**src/rtl/flit_mux2_if.sv**
```systemverilog
// ============================================================================
// Module      : flit_mux2_if
// Description : Bundle of the two input flit streams, the one-hot select and
//               the registered output flit of the two-input flit multiplexer.
// Revision    : 1.0 - initial release
// ============================================================================
`default_nettype none

interface flit_mux2_if #(
    parameter int DATA_W = 67,
    parameter int VCH_W  = 1,
    parameter int SEL_W  = 2
);
    logic [DATA_W-1:0] idata_0;
    logic              ivalid_0;
    logic [VCH_W-1:0]  ivch_0;
    logic [DATA_W-1:0] idata_1;
    logic              ivalid_1;
    logic [VCH_W-1:0]  ivch_1;
    logic [SEL_W-1:0]  sel;
    logic [DATA_W-1:0] odata;
    logic              ovalid;
    logic [VCH_W-1:0]  ovch;
    logic              locked;

    // Traffic source / allocator side: drives inputs, observes the output.
    modport master (
        output idata_0, ivalid_0, ivch_0,
        output idata_1, ivalid_1, ivch_1,
        output sel,
        input  odata, ovalid, ovch, locked
    );

    // Multiplexer side.
    modport slave (
        input  idata_0, ivalid_0, ivch_0,
        input  idata_1, ivalid_1, ivch_1,
        input  sel,
        output odata, ovalid, ovch, locked
    );
endinterface

`default_nettype wire

```
**src/rtl/flit_mux2.sv**
```systemverilog
// ============================================================================
// Module      : flit_mux2
// Description : Two-input registered flit multiplexer with one-hot select.
//               Optional packet lock (wormhole-safe switching) is enabled by
//               defining the macro MUX_PKT_LOCK_EN; without it the block is a
//               pure registered mux and locked is tied to 0.
// Revision    : 1.0 - initial release
// ============================================================================
`default_nettype none

module flit_mux2 #(
    parameter int DATA_W = 67,
    parameter int VCH_W  = 1,
    parameter int SEL_W  = 2
) (
    input  logic            clk,
    input  logic            rst,
    flit_mux2_if.slave      bus
);
    localparam logic [2:0] C_TYPE_HEAD = 3'b001;
    localparam logic [2:0] C_TYPE_TAIL = 3'b010;
    localparam logic [SEL_W-1:0] C_SEL_IN0 = SEL_W'(1);
    localparam logic [SEL_W-1:0] C_SEL_IN1 = SEL_W'(2);

    logic [DATA_W-1:0] odata_q;
    logic              ovalid_q;
    logic [VCH_W-1:0]  ovch_q;
    logic              locked_q, locked_d;
    logic              lock_port_q, lock_port_d;

    logic [SEL_W-1:0]  eff_sel;
    logic              pick_legal;
    logic              pick_port;
    logic [DATA_W-1:0] pick_data;
    logic              pick_valid;
    logic [VCH_W-1:0]  pick_vch;
    logic [2:0]        pick_type;

    // Resolve effective select (lock overrides sel) and pick the source stream.
    always_comb begin
        eff_sel = locked_q ? (lock_port_q ? C_SEL_IN1 : C_SEL_IN0) : bus.sel;
        pick_legal = 1'b1;
        pick_port  = 1'b0;
        pick_data  = bus.idata_0;
        pick_valid = bus.ivalid_0;
        pick_vch   = bus.ivch_0;
        if (eff_sel == C_SEL_IN0) begin
            pick_port = 1'b0;
        end else if (eff_sel == C_SEL_IN1) begin
            pick_port  = 1'b1;
            pick_data  = bus.idata_1;
            pick_valid = bus.ivalid_1;
            pick_vch   = bus.ivch_1;
        end else begin
            pick_legal = 1'b0;
        end
        pick_type = pick_data[DATA_W-1:DATA_W-3];
    end

`ifdef MUX_PKT_LOCK_EN
    // Packet lock: a forwarded HEAD grabs the port, the matching TAIL releases it.
    always_comb begin
        locked_d    = locked_q;
        lock_port_d = lock_port_q;
        if (pick_legal && pick_valid) begin
            if (pick_type == C_TYPE_HEAD && !locked_q) begin
                locked_d    = 1'b1;
                lock_port_d = pick_port;
            end else if (pick_type == C_TYPE_TAIL && locked_q) begin
                locked_d    = 1'b0;
            end
        end
    end
`else
    // No packet lock: the select is honoured every cycle.
    always_comb begin
        locked_d    = 1'b0;
        lock_port_d = 1'b0;
    end
`endif

    // Output and lock registers; an illegal select drops valid but holds data/VC.
    always_ff @(posedge clk or posedge rst) begin
        if (rst) begin
            odata_q     <= '0;
            ovalid_q    <= 1'b0;
            ovch_q      <= '0;
            locked_q    <= 1'b0;
            lock_port_q <= 1'b0;
        end else begin
            locked_q    <= locked_d;
            lock_port_q <= lock_port_d;
            if (pick_legal) begin
                odata_q  <= pick_data;
                ovalid_q <= pick_valid;
                ovch_q   <= pick_vch;
            end else begin
                ovalid_q <= 1'b0;
            end
        end
    end

    assign bus.odata  = odata_q;
    assign bus.ovalid = ovalid_q;
    assign bus.ovch   = ovch_q;
    assign bus.locked = locked_q;

endmodule

`default_nettype wire

```
**src/flat_wrapper.sv**
```systemverilog
// flat-port wrapper written by rule: the top's interface ports become plain ports
module flit_mux2_flat 
#(
    parameter int DATA_W = 67,
    parameter int VCH_W  = 1,
    parameter int SEL_W  = 2
)
  (clk, rst, bus_idata_0, bus_ivalid_0, bus_ivch_0, bus_idata_1, bus_ivalid_1, bus_ivch_1, bus_sel, bus_odata, bus_ovalid, bus_ovch, bus_locked);
  flit_mux2_if #(.DATA_W(DATA_W), .VCH_W(VCH_W), .SEL_W(SEL_W)) bus_i ();
  input  logic clk;
  input  logic rst;
  input wire logic [$bits(bus_i.idata_0)-1:0] bus_idata_0;
  input wire logic [$bits(bus_i.ivalid_0)-1:0] bus_ivalid_0;
  input wire logic [$bits(bus_i.ivch_0)-1:0] bus_ivch_0;
  input wire logic [$bits(bus_i.idata_1)-1:0] bus_idata_1;
  input wire logic [$bits(bus_i.ivalid_1)-1:0] bus_ivalid_1;
  input wire logic [$bits(bus_i.ivch_1)-1:0] bus_ivch_1;
  input wire logic [$bits(bus_i.sel)-1:0] bus_sel;
  output wire logic [$bits(bus_i.odata)-1:0] bus_odata;
  output wire logic [$bits(bus_i.ovalid)-1:0] bus_ovalid;
  output wire logic [$bits(bus_i.ovch)-1:0] bus_ovch;
  output wire logic [$bits(bus_i.locked)-1:0] bus_locked;
  assign bus_i.idata_0 = bus_idata_0;
  assign bus_i.ivalid_0 = bus_ivalid_0;
  assign bus_i.ivch_0 = bus_ivch_0;
  assign bus_i.idata_1 = bus_idata_1;
  assign bus_i.ivalid_1 = bus_ivalid_1;
  assign bus_i.ivch_1 = bus_ivch_1;
  assign bus_i.sel = bus_sel;
  assign bus_odata = bus_i.odata;
  assign bus_ovalid = bus_i.ovalid;
  assign bus_ovch = bus_i.ovch;
  assign bus_locked = bus_i.locked;
  flit_mux2 #(.DATA_W(DATA_W), .VCH_W(VCH_W), .SEL_W(SEL_W)) u_core (.clk(clk), .rst(rst), .bus(bus_i));
endmodule
```
**config.mk**
```make
export PLATFORM = asap7
export DESIGN_NAME = flit_mux2_flat
export DESIGN_NICKNAME = d
export VERILOG_FILES = /design/src/rtl/flit_mux2_if.sv /design/src/rtl/flit_mux2.sv /design/src/flat_wrapper.sv
export SDC_FILE = /design/constraint.sdc
export NUM_CORES = 1
export LEC_CHECK = 0
export BUFFER_PORTS_ARGS = -buffer_cell BUFx2_ASAP7_75t_R
export CORE_MARGIN = 2
export CORE_UTILIZATION = 41
export CORNER = TC
export CTS_CLUSTER_DIAMETER = 5
export CTS_CLUSTER_SIZE = 40
export DETAILED_ROUTE_END_ITERATION = 7
export PLACE_DENSITY = 0.81
export SLEW_MARGIN = 20
export SYNTH_ARGS = -nofsm -noshare
export SYNTH_HDL_FRONTEND = slang
export SYNTH_SLANG_ARGS = --single-unit
```
**constraint.sdc**
```tcl
# times in ps, capacitances in fF
create_clock -name clk -period 319 [get_ports clk]
set_input_delay 31.9 -clock clk [delete_from_list [all_inputs] [get_ports clk]]
set_output_delay 31.9 -clock clk [all_outputs]
set_load 10 [all_outputs]
```
==> results of run 1 <==
-- worst reg2reg max path, stage by stage, from the launching register on --
cell                     delay [ps]
DFFASRHQNx1_ASAP7_75t_R          68
INVx1_ASAP7_75t_R                18
OA211x2_ASAP7_75t_R              29
AO31x2_ASAP7_75t_R               23
-- report_power, final --
part	internal, µW	leakage (µW)	switching, µW
combinational	140	0.0371	229
clock	101	0.00223	83.2
sequential	249	0.0119	27.8
-- metrics by stage --
| step | instances | instance area [µm²] | hold slack (ps) |
|---|---|---|---|
| after global placement | 650 | 68.02 | 55.49 |
| after detailed placement | 650 | 68.02 | 55.69 |
| after global routing | 802 | 79.80 | 0.09309 |
| after CTS | 799 | 79.58 | -4.492 |
| after floorplan | 376 | 51.66 | 38.64 |
| final | 802 | 79.80 | 2.414 |
-- cell usage in the layout (no fill, tap or decap), types with 2 or more instances in the layout --
cell type / netlist / routed
NOR2x1_ASAP7_75t_R: 67 / 67
AND2x2_ASAP7_75t_R: 2 / 2
TIEHIx1_ASAP7_75t_R: 1 / 69
INVx1_ASAP7_75t_R: 72 / 71
BUFx4_ASAP7_75t_R: 0 / 9
AO221x2_ASAP7_75t_R: 20 / 20
BUFx3_ASAP7_75t_R: 3 / 2
DFFASRHQNx1_ASAP7_75t_R: 69 / 69
AO221x1_ASAP7_75t_R: 47 / 47
BUFx8_ASAP7_75t_R: 0 / 3
BUFx2_ASAP7_75t_R: 15 / 349
BUFx6f_ASAP7_75t_R: 1 / 6
OR2x2_ASAP7_75t_R: 2 / 2
-- synthesized netlist by cell type --
cell type / n
BUFx2_ASAP7_75t_R: 15
DFFASRHQNx1_ASAP7_75t_R: 69
AO221x2_ASAP7_75t_R: 20
BUFx12f_ASAP7_75t_R: 3
XOR2x2_ASAP7_75t_R: 1
AND2x2_ASAP7_75t_R: 2
AO22x1_ASAP7_75t_R: 1
AO31x2_ASAP7_75t_R: 1
NOR2x1_ASAP7_75t_R: 67
INVx1_ASAP7_75t_R: 72
TIEHIx1_ASAP7_75t_R: 1
NAND2x1_ASAP7_75t_R: 1
TIELOx1_ASAP7_75t_R: 1
OA211x2_ASAP7_75t_R: 1
OR2x2_ASAP7_75t_R: 2
BUFx6f_ASAP7_75t_R: 1
BUFx3_ASAP7_75t_R: 3
AO221x1_ASAP7_75t_R: 47
-- layer usage --
metal	up-vias	wire [µm]	track usage, %
M6	0	0	0
M4	109	294	5.692
M3	476	730	16.08
M1	1791	-	-
M2	2520	563	18.49
M7	-	0	0
M5	0	147	5.195
-- final cells by class --
type | count | area share (%)
Multi-Input combinational cell | 143 | 21.30
Inverter | 72 | 3.965
Clock buffer | 15 | 2.247
Tap cell | 78 | 2.850
Timing Repair Buffer | 355 | 33.02
Sequential cell | 69 | 32.78
Tie cell | 70 | 3.837
-- sequential cells by signal, indices dropped and copies added (netlist names) --
register / flops
u_core.bus.odata: 67
u_core.bus.ovalid: 1
u_core.bus.ovch: 1
-- how the worst min path moves through the flow --
stage | startpoint | endpoint
2_1_floorplan | bus_ivalid_0 | u_core.bus.ovalid$_DFF_PP0_
3_3_place_gp | bus_ivalid_0 | u_core.bus.ovalid$_DFF_PP0_
3_5_place_dp | bus_ivalid_0 | u_core.bus.ovalid$_DFF_PP0_
4_1_cts | bus_idata_0[0] | u_core.bus.odata[0]$_DFFE_PP0P_
5_1_grt | bus_sel[1] | u_core.bus.odata[55]$_DFFE_PP0P_
6_report | bus_sel[1] | u_core.bus.odata[55]$_DFFE_PP0P_
-- logic make-up (layout without fill, tap and decap cells) --
group                     Yosys count  after routing
buffers and inverters              94            442
other                               2             70
DFF                                69             69
AOI/OAI and AO/OA                  70             70
xor gates and xnor gates            1              1
and+or+nand+nor                    72             72
==> flow_summary.toml, run 1 <==
[final_layout]
multiInputGateArea_um2 = 17.00
register_area_um2 = 26.16
post_route_cells_drive_above_1_share_pct = 54.97
syn_to_final_growth_pct = 63.91
nNetsFinal = 862
fill_cells = 552
antenna_cells_inserted = 0
final_core_utilization_pct = 70.17

[global_route]
grt_pass1_wl_um = 2602
grt_start_max_net_pins = 69
number_of_global_route_vias_before_repair = 4783
grt_overflow_total = 0
overall_routing_resource_usage_pct = 9.128

[worst_setup_path]
setup.worst_path.start = "u_core.bus.odata[55]$_DFFE_PP0P_"
path_max_fanout = 2
critical_path.n_buffers_inverters = 2
startpoint_of_the_lowest_slack_register_to_register_path = "u_core.bus.odata[55]$_DFFE_PP0P_"
setup.worst_path.class = "flop to primary output"
critical_path.reg2reg.endpoint = "u_core.bus.odata[55]$_DFFE_PP0P_"
worstSetupPathDepth = 2
worstPathArrival_ps = 188
r2r_setup_slack_ps = 167
timing.critical_path.to = "bus_odata[55]"
worstPathCellList = "INVx1 -> BUFx2"
largest_stage_delay_on_the_critical_path_ps = 68
critical_path_required_ps = 287
crit_path_start_kind = "flop"
r2r_cells = 3
cpLargestDelayFamily = "flip-flops"
endpoint_kind = "primary output"
crit_slowest_cell = "DFFASRHQNx1_ASAP7_75t_R"

[die]
die_x_extent_um = 14.90
design.core.area_um2 = 113.7
floorplan.die_area_um2 = 221.9
dieHeight_um = 14.90
rows = 39
initial_utilization_pct = 42.81
ports = 212

[timing]
max_clock_freq_mhz = 4542
report.final.hold_viol_count = 0
setup_violations = 0
timing_max_transition_violations_final = 0
tns_ps = 0
slew_headroom_pct = 56.12
final_critical_path_setup_slack_ps = 98.85
post-route-period-util_pct = 69.01
layout_min_cycle_time_ps = 220.1
unrepaired_setup_endpoints_after_global_routing = "no"
worstMarginPinSlew_ps = 140.4
fin_skew_ps = 0

[synth]
yosys.area_share.simple_pct = 12.94
synth.area.top_cells = "DFFASRHQNx1_ASAP7_75t_R 54%, AO221x1_ASAP7_75t_R 14%, NOR2x1_ASAP7_75t_R 12%, AO221x2_ASAP7_75t_R 6.6%, INVx1_ASAP7_75t_R 6.5%"
synthesis.instances = 308
sequential_share_of_the_synthesized_area_pct = 53.73
synth_largest_type_area_fraction_pct = 53.73
post_synth_num_cell_types = 18
mappedNetlistArea_um2 = 48.68
synth_compound_gate_area_share_pct = 21.65
yosys.area_share.adder_pct = 0
netlist.top_cell.by_area = "DFFASRHQNx1_ASAP7_75t_R"
synth_xor_xnor_area_share_pct = 0.3294
synth_comb_area_leader = "compound AO/OA/AOI/OAI gates"
yosysWarningCount = 1
synth-seq-cells = 69
syn_avg_cell_area_um2 = 0.1581

[hold_path]
class_of_the_most_critical_hold_timing_path = "input port to flop"
hold_path_depth = 3

[pwr]
report.power.total_uw = 829.9
power.static_leakage_uw = 0.05119
vdd_drop_max_v = 0.005725
power_per_cell_area_nw_per_um2 = 10400

[clocking]
cts_tree = "built"
clock-root-buffer = "BUFx4_ASAP7_75t_R"
cts_max_path_buffers = 2
post_cts_resize_count = 0
holdBufCountCts = 134
htree_num_levels = 3
clock_sink_count = 69
cts_inserted_buffers = 9
clk-insertion-delay-late_ps = 61
cts.repair_timing.setup_buffer_count = 0
clk_pin_slew_worst_paths_ps = 21

[route]
drcViolationCount = 0
drt-wirelength-per-cell_um = 2.163
dr_total_vias = 4896
dr.first_iter.drc_count = 205
drt-vias-per-instance = 6.105
first_pass_iters = 4
total_wirelength_of_the_detailed_routed_design_um = 1735
postRouteAntennaNets = 0

[placement]
place_ws_ps = 85.14
port_buffers = 210
hpwl_um = 1233
place_congestion = 0.5795

[job]
max-cap-violations = 0

[run_status]
status = "finished, final reports clean"
No activity file was read; power rests on OpenSTA's default activity.
==> run 2, diff against run 1 <==
==> constraint.sdc (replaced) <==
# times in ps, capacitances in fF
create_clock -name clk -period 220 [get_ports clk]
set_input_delay 22 -clock clk [delete_from_list [all_inputs] [get_ports clk]]
set_output_delay 22 -clock clk [all_outputs]
set_load 10 [all_outputs]
==> run 2 against run 1 <==
Setup slack lost 92 ps; register-to-register slack worse by 120 ps; worst hold slack got worse by 0.45 ps; critical path depth unchanged; combinational power increased by 55%; clock skew did not move; via count rose by 12%; clock power grew 40%; first-iteration DRC count up 39%; critical endpoint unchanged.
==> flow_summary.toml, run 2 (same netlist as run 1, synthesis figures left out) <==
[final_layout]
antenna_cells_inserted = 0
multiInputGateArea_um2 = 17.00
nNetsFinal = 960
largest_reg_flops = 67
syn_to_final_growth_pct = 78.67
register_area_um2 = 26.16
layout.cells.most_common_list = "443 x BUFx2_ASAP7_75t_R, 71 x INVx1_ASAP7_75t_R, 69 x DFFASRHQNx1_ASAP7_75t_R, 69 x TIEHIx1_ASAP7_75t_R, 67 x NOR2x1_ASAP7_75t_R"
post_route_cells_drive_above_1_share_pct = 60.39
final_common_cell = "BUFx2_ASAP7_75t_R"
fill_cells = 456

[timing]
tns_ps = 0
worstMarginPinSlew_ps = 135.3
layout_min_cycle_time_ps = 212.7
report.final.hold_viol_count = 0
slew_headroom_pct = 57.71
post-route-period-util_pct = 96.70
setup_violations = 0
timing_max_transition_violations_final = 0
fin_skew_ps = 0
unrepaired_setup_endpoints_after_global_routing = "no"
max_clock_freq_mhz = 4700

[clocking]
cts_inserted_buffers = 9
cts.repair_timing.setup_buffer_count = 0
htree_num_levels = 3
cts_max_path_buffers = 2
clock-root-buffer = "BUFx4_ASAP7_75t_R"
clk_pin_slew_worst_paths_ps = 21
cts_tree = "built"
clk-insertion-delay-late_ps = 61
clock_sink_count = 69

[pwr]
power.static_leakage_uw = 0.05799
power_per_cell_area_nw_per_um2 = 14140
power_switching_uw = 514.2
pwr-share-comb_pct = 46.4
netSwitchingFraction_pct = 41.80
vdd_drop_max_v = 0.009442
pwr-share-clk_pct = 21.0
total_internal_power_uw = 715.8
report.power.total_uw = 1230
sequentialPowerShare_pct = 32.6

[worst_setup_path]
critical_path_required_ps = 198
path_max_fanout = 2
setup.worst_path.class = "flop to primary output"
worstPathArrival_ps = 191
endpoint_kind = "primary output"
crit_path_start_kind = "flop"

[die]
dieHeight_um = 14.90
ports = 212
initial_utilization_pct = 42.81
design.core.area_um2 = 113.7
rows = 39
die_x_extent_um = 14.90
floorplan.die_area_um2 = 221.9

[route]
drcViolationCount = 0
dr.first_iter.drc_count = 284
dr_total_vias = 5464
first_pass_iters = 4
drt-vias-per-instance = 6.064
route.layer.m2.wl_um = 586
postRouteAntennaNets = 0
total_wirelength_of_the_detailed_routed_design_um = 1913
routed-wl-m4_um = 316
drt-wirelength-per-cell_um = 2.123
dr_wl_m3_um = 855

[placement]
hpwl_um = 1245
port_buffers = 210
place_congestion = 0.5831

[global_route]
grt.m2_usage_pct = 18.59
grt_pass1_wl_um = 2547
grt_start_max_net_pins = 70
overall_routing_resource_usage_pct = 9.001
number_of_global_route_vias_before_repair = 4786
grt_overflow_total = 0
busiest_layer_in_global_routing = "M2"
groute.layer.m3.usage_pct = 15.64
gr_util_m4_pct = 5.326

[run_status]
status = "finished, final reports clean"

[job]
max-cap-violations = 0

[hold_path]
class_of_the_most_critical_hold_timing_path = "input port to flop"
[run 2: cell types whose count changed in the layout (fill, tap and decap cells not counted)]
cell | previous run | this run
INVx3_ASAP7_75t_R | 0 | 3
BUFx2_ASAP7_75t_R | 349 | 443
BUFx6f_ASAP7_75t_R | 6 | 7
BUFx10_ASAP7_75t_R | 1 | 0
BUFx3_ASAP7_75t_R | 2 | 4
[run 2: worst max-delay path, cell delays in order, from the launching register on]
cell and delay [ps]:
DFFASRHQNx1_ASAP7_75t_R 68, INVx1_ASAP7_75t_R 19, BUFx2_ASAP7_75t_R 41
[run 2: power by group through the flow]
stage	sequential (µW)	clock (µW)	combinational [µW]
6_report	401	258	571
3_5_place_dp	407	0	461
5_1_grt	404	273	590
3_3_place_gp	408	0	457
4_1_cts	400	260	523
2_1_floorplan	403	0	345
[run 2: through the flow]
step           utilization [%]  hold WS, ps  instances  instance area, µm²  worst slack (ps)
3_3_place_gp             60.09        45.73        653               68.34             28.81
3_5_place_dp             60.09        46.59        653               68.34             27.71
5_1_grt                  76.49      -0.6020        901               86.98             1.718
2_1_floorplan                -        28.74        376               51.66             20.32
6_report                 76.49        1.960        901               86.98             7.250
4_1_cts                  70.27       -16.95        804               79.91             8.638
[run 2: layout make-up]
cell class | count | share of cell area (%)
Clock buffer | 13 | 1.743
Clock inverter | 3 | 0.2514
Inverter | 72 | 3.637
Multi-Input combinational cell | 143 | 19.54
Sequential cell | 69 | 30.07
Tap cell | 78 | 2.615
Tie cell | 70 | 3.520
Timing Repair Buffer | 453 | 38.62
[run 2: per-layer routing]
layer | vias to the layer above | part of all wire, %
M7 | - | 0.16
M6 | 2 | 0
M5 | 2 | 7.9
M4 | 126 | 17
M3 | 588 | 45
M2 | 2758 | 31
M1 | 1988 | -
[run 2: worst paths after layout]
check	start	endpoint	slack [ps]	cells after the start
min reg2reg	u_core.bus.odata[55]$_DFFE_PP0P_	u_core.bus.odata[55]$_DFFE_PP0P_	96	3
max in group asynchronous	rst	u_core.bus.odata[46]$_DFFE_PP0P_	169	4
max reg2reg	u_core.bus.odata[55]$_DFFE_PP0P_	u_core.bus.odata[55]$_DFFE_PP0P_	47	4
max	u_core.bus.odata[55]$_DFFE_PP0P_	bus_odata[55]	7	2
min	bus_idata_1[20]	u_core.bus.odata[20]$_DFFE_PP0P_	2	3
min in group asynchronous	rst	u_core.bus.odata[0]$_DFFE_PP0P_	4	4
[run 2: repair_timing]
action,CTS,global route
endpoints found under the setup margin,0,0
resized for setup,0,0
hold endpoints to repair,133,97
hold buffers,135,97
==> run 3, diff against run 2 <==
--- a/config.mk
+++ b/config.mk
@@ -13,6 +13,7 @@
 export CTS_CLUSTER_SIZE = 40
 export DETAILED_ROUTE_END_ITERATION = 7
 export PLACE_DENSITY = 0.81
+export RECOVER_POWER = 100
 export SLEW_MARGIN = 20
 export SYNTH_ARGS = -nofsm -noshare
 export SYNTH_HDL_FRONTEND = slang
==> run 3 against run 2 <==
Sequential share of layout area increased by 0.086 points; non-clock buffer count unchanged; clock power about the same; die area unchanged; clock-buffer cell count unchanged; cell area decreased by 0.28%; setup slack got worse by 0.34 ps; cell count unchanged; first-iteration DRC count increased by 11%; largest power group unchanged.
==> flow_summary.toml, run 3 (same netlist as run 1, synthesis figures left out) <==
[run_status]
status = "finished, final reports clean"

[pwr]
report.power.total_uw = 1227
power_per_cell_area_nw_per_um2 = 14150
vdd_drop_max_v = 0.009453
power.static_leakage_uw = 0.05750

[final_layout]
instances_no_fill = 901
antenna_cells_inserted = 0
nNetsFinal = 960
fill_cells = 462
final_common_cell = "BUFx2_ASAP7_75t_R"
layout.cells.most_common_list = "448 x BUFx2_ASAP7_75t_R, 71 x INVx1_ASAP7_75t_R, 69 x DFFASRHQNx1_ASAP7_75t_R, 69 x TIEHIx1_ASAP7_75t_R, 67 x NOR2x1_ASAP7_75t_R"
syn_to_final_growth_pct = 78.17
largest_reg_flops = 67
post_route_cells_drive_above_1_share_pct = 60.39

[route]
drt-wirelength-per-cell_um = 2.127
postRouteAntennaNets = 0
routed-wl-m4_um = 316
total_wirelength_of_the_detailed_routed_design_um = 1916
first_pass_iters = 4
dr_total_vias = 5504
drt-vias-per-instance = 6.109
route.layer.m2.wl_um = 587
drcViolationCount = 0
dr.first_iter.drc_count = 316
dr_wl_m3_um = 859

[timing]
tns_ps = 0
fin_skew_ps = 0
layout_min_cycle_time_ps = 213.1
post-route-period-util_pct = 96.86
worstMarginPinSlew_ps = 312.4
slew_headroom_pct = 2.378
holdWs_ps = 2.155
timing_max_transition_violations_final = 0
report.final.hold_viol_count = 0
final_critical_path_setup_slack_ps = 6.908
unrepaired_setup_endpoints_after_global_routing = "no"
max_clock_freq_mhz = 4693
setup_violations = 0

[die]
die_x_extent_um = 14.90
design.core.area_um2 = 113.7
dieHeight_um = 14.90
ports = 212
floorplan.die_area_um2 = 221.9
initial_utilization_pct = 42.81
rows = 39

[worst_setup_path]
worstPathCellList = "INVx1 -> BUFx2"
endpoint_kind = "primary output"
worstPathArrival_ps = 191
path_max_fanout = 2
critical_path_required_ps = 198
setup.worst_path.class = "flop to primary output"
crit_slowest_cell = "DFFASRHQNx1_ASAP7_75t_R"
crit_path_start_kind = "flop"
r2r_setup_slack_ps = 47
largest_stage_delay_on_the_critical_path_ps = 68

[clocking]
clk_pin_slew_worst_paths_ps = 21
clock_sink_count = 69
clock-root-buffer = "BUFx4_ASAP7_75t_R"
cts.repair_timing.setup_buffer_count = 0
clk-insertion-delay-late_ps = 60
cts_tree = "built"
cts_max_path_buffers = 2
post_cts_resize_count = 0
cts_inserted_buffers = 9
htree_num_levels = 3

[global_route]
overall_routing_resource_usage_pct = 9.001
grt_pass1_wl_um = 2547
number_of_global_route_vias_before_repair = 4786
grt_start_max_net_pins = 70
grt_overflow_total = 0

[hold_path]
class_of_the_most_critical_hold_timing_path = "input port to flop"

[placement]
hpwl_um = 1245
place_ws_ps = 27.71
placed_cells = 653
port_buffers = 210
place_congestion = 0.5831

[job]
max-cap-violations = 0
run 3: cell types whose count changed in the layout (fill, tap and decap cells not counted):
cell                previous run  this run
BUFx2_ASAP7_75t_R            443       448
BUFx3_ASAP7_75t_R              4         2
BUFx6f_ASAP7_75t_R             7         4
run 3: path summary, 6_finish.rpt:
check / startpoint / to / depth (start not counted)
min in group asynchronous: rst / u_core.bus.odata[1]$_DFFE_PP0P_ / 4
max in group asynchronous: rst / u_core.bus.odata[53]$_DFFE_PP0P_ / 4
max: u_core.bus.odata[55]$_DFFE_PP0P_ / bus_odata[55] / 2
max reg2reg: u_core.bus.odata[55]$_DFFE_PP0P_ / u_core.bus.odata[55]$_DFFE_PP0P_ / 4
min: bus_idata_1[20] / u_core.bus.odata[20]$_DFFE_PP0P_ / 3
min reg2reg: u_core.bus.odata[55]$_DFFE_PP0P_ / u_core.bus.odata[55]$_DFFE_PP0P_ / 3
run 3: layout make-up:
cell class,instances,area (µm²),share of cell area [%]
clock inverter,3,0.2187,0.2521
clock buffer,13,1.516,1.748
tap,78,2.274,2.622
multi-input combinational,143,17.00,19.60
timing repair buffer,453,33.34,38.44
sequential,69,26.16,30.16
tie,70,3.062,3.530
inverter,72,3.164,3.648
run 3: per-stage QoR:
stage / util (%) / instance area [µm²]
floorplan: - / 51.66
global placement: 60.09 / 68.34
detailed placement: 60.09 / 68.34
CTS: 70.27 / 79.91
global route: 76.27 / 86.74
finish: 76.27 / 86.74
run 3: power by group:
| group | internal (µW) | leakage (µW) | total, µW | switching [µW] |
|---|---|---|---|---|
| combinational | 224 | 0.0435 | 569 | 344 |
| clock | 128 | 0.00209 | 257 | 129 |
| sequential | 361 | 0.0119 | 401 | 40.5 |
run 3: routing by layer:
| metal | track usage, % | vias to the layer above | part of all wire, % |
|---|---|---|---|
| M1 | - | 1988 | - |
| M2 | 18.59 | 2780 | 31 |
| M3 | 15.64 | 608 | 45 |
| M4 | 5.326 | 124 | 16 |
| M5 | 5.034 | 2 | 7.7 |
| M6 | 0 | 2 | 0 |
| M7 | 0.3567 | - | 0.16 |
run 3: critical path: cells and delay by family (launching register included):
family	cells	cell delay, ps
flops	1	68
buf+inv	2	61
run 3: what timing repair did:
action	in CTS	in global routing
hold buffers	135	97
hold endpoints to repair	133	97
setup endpoints to repair	0	0
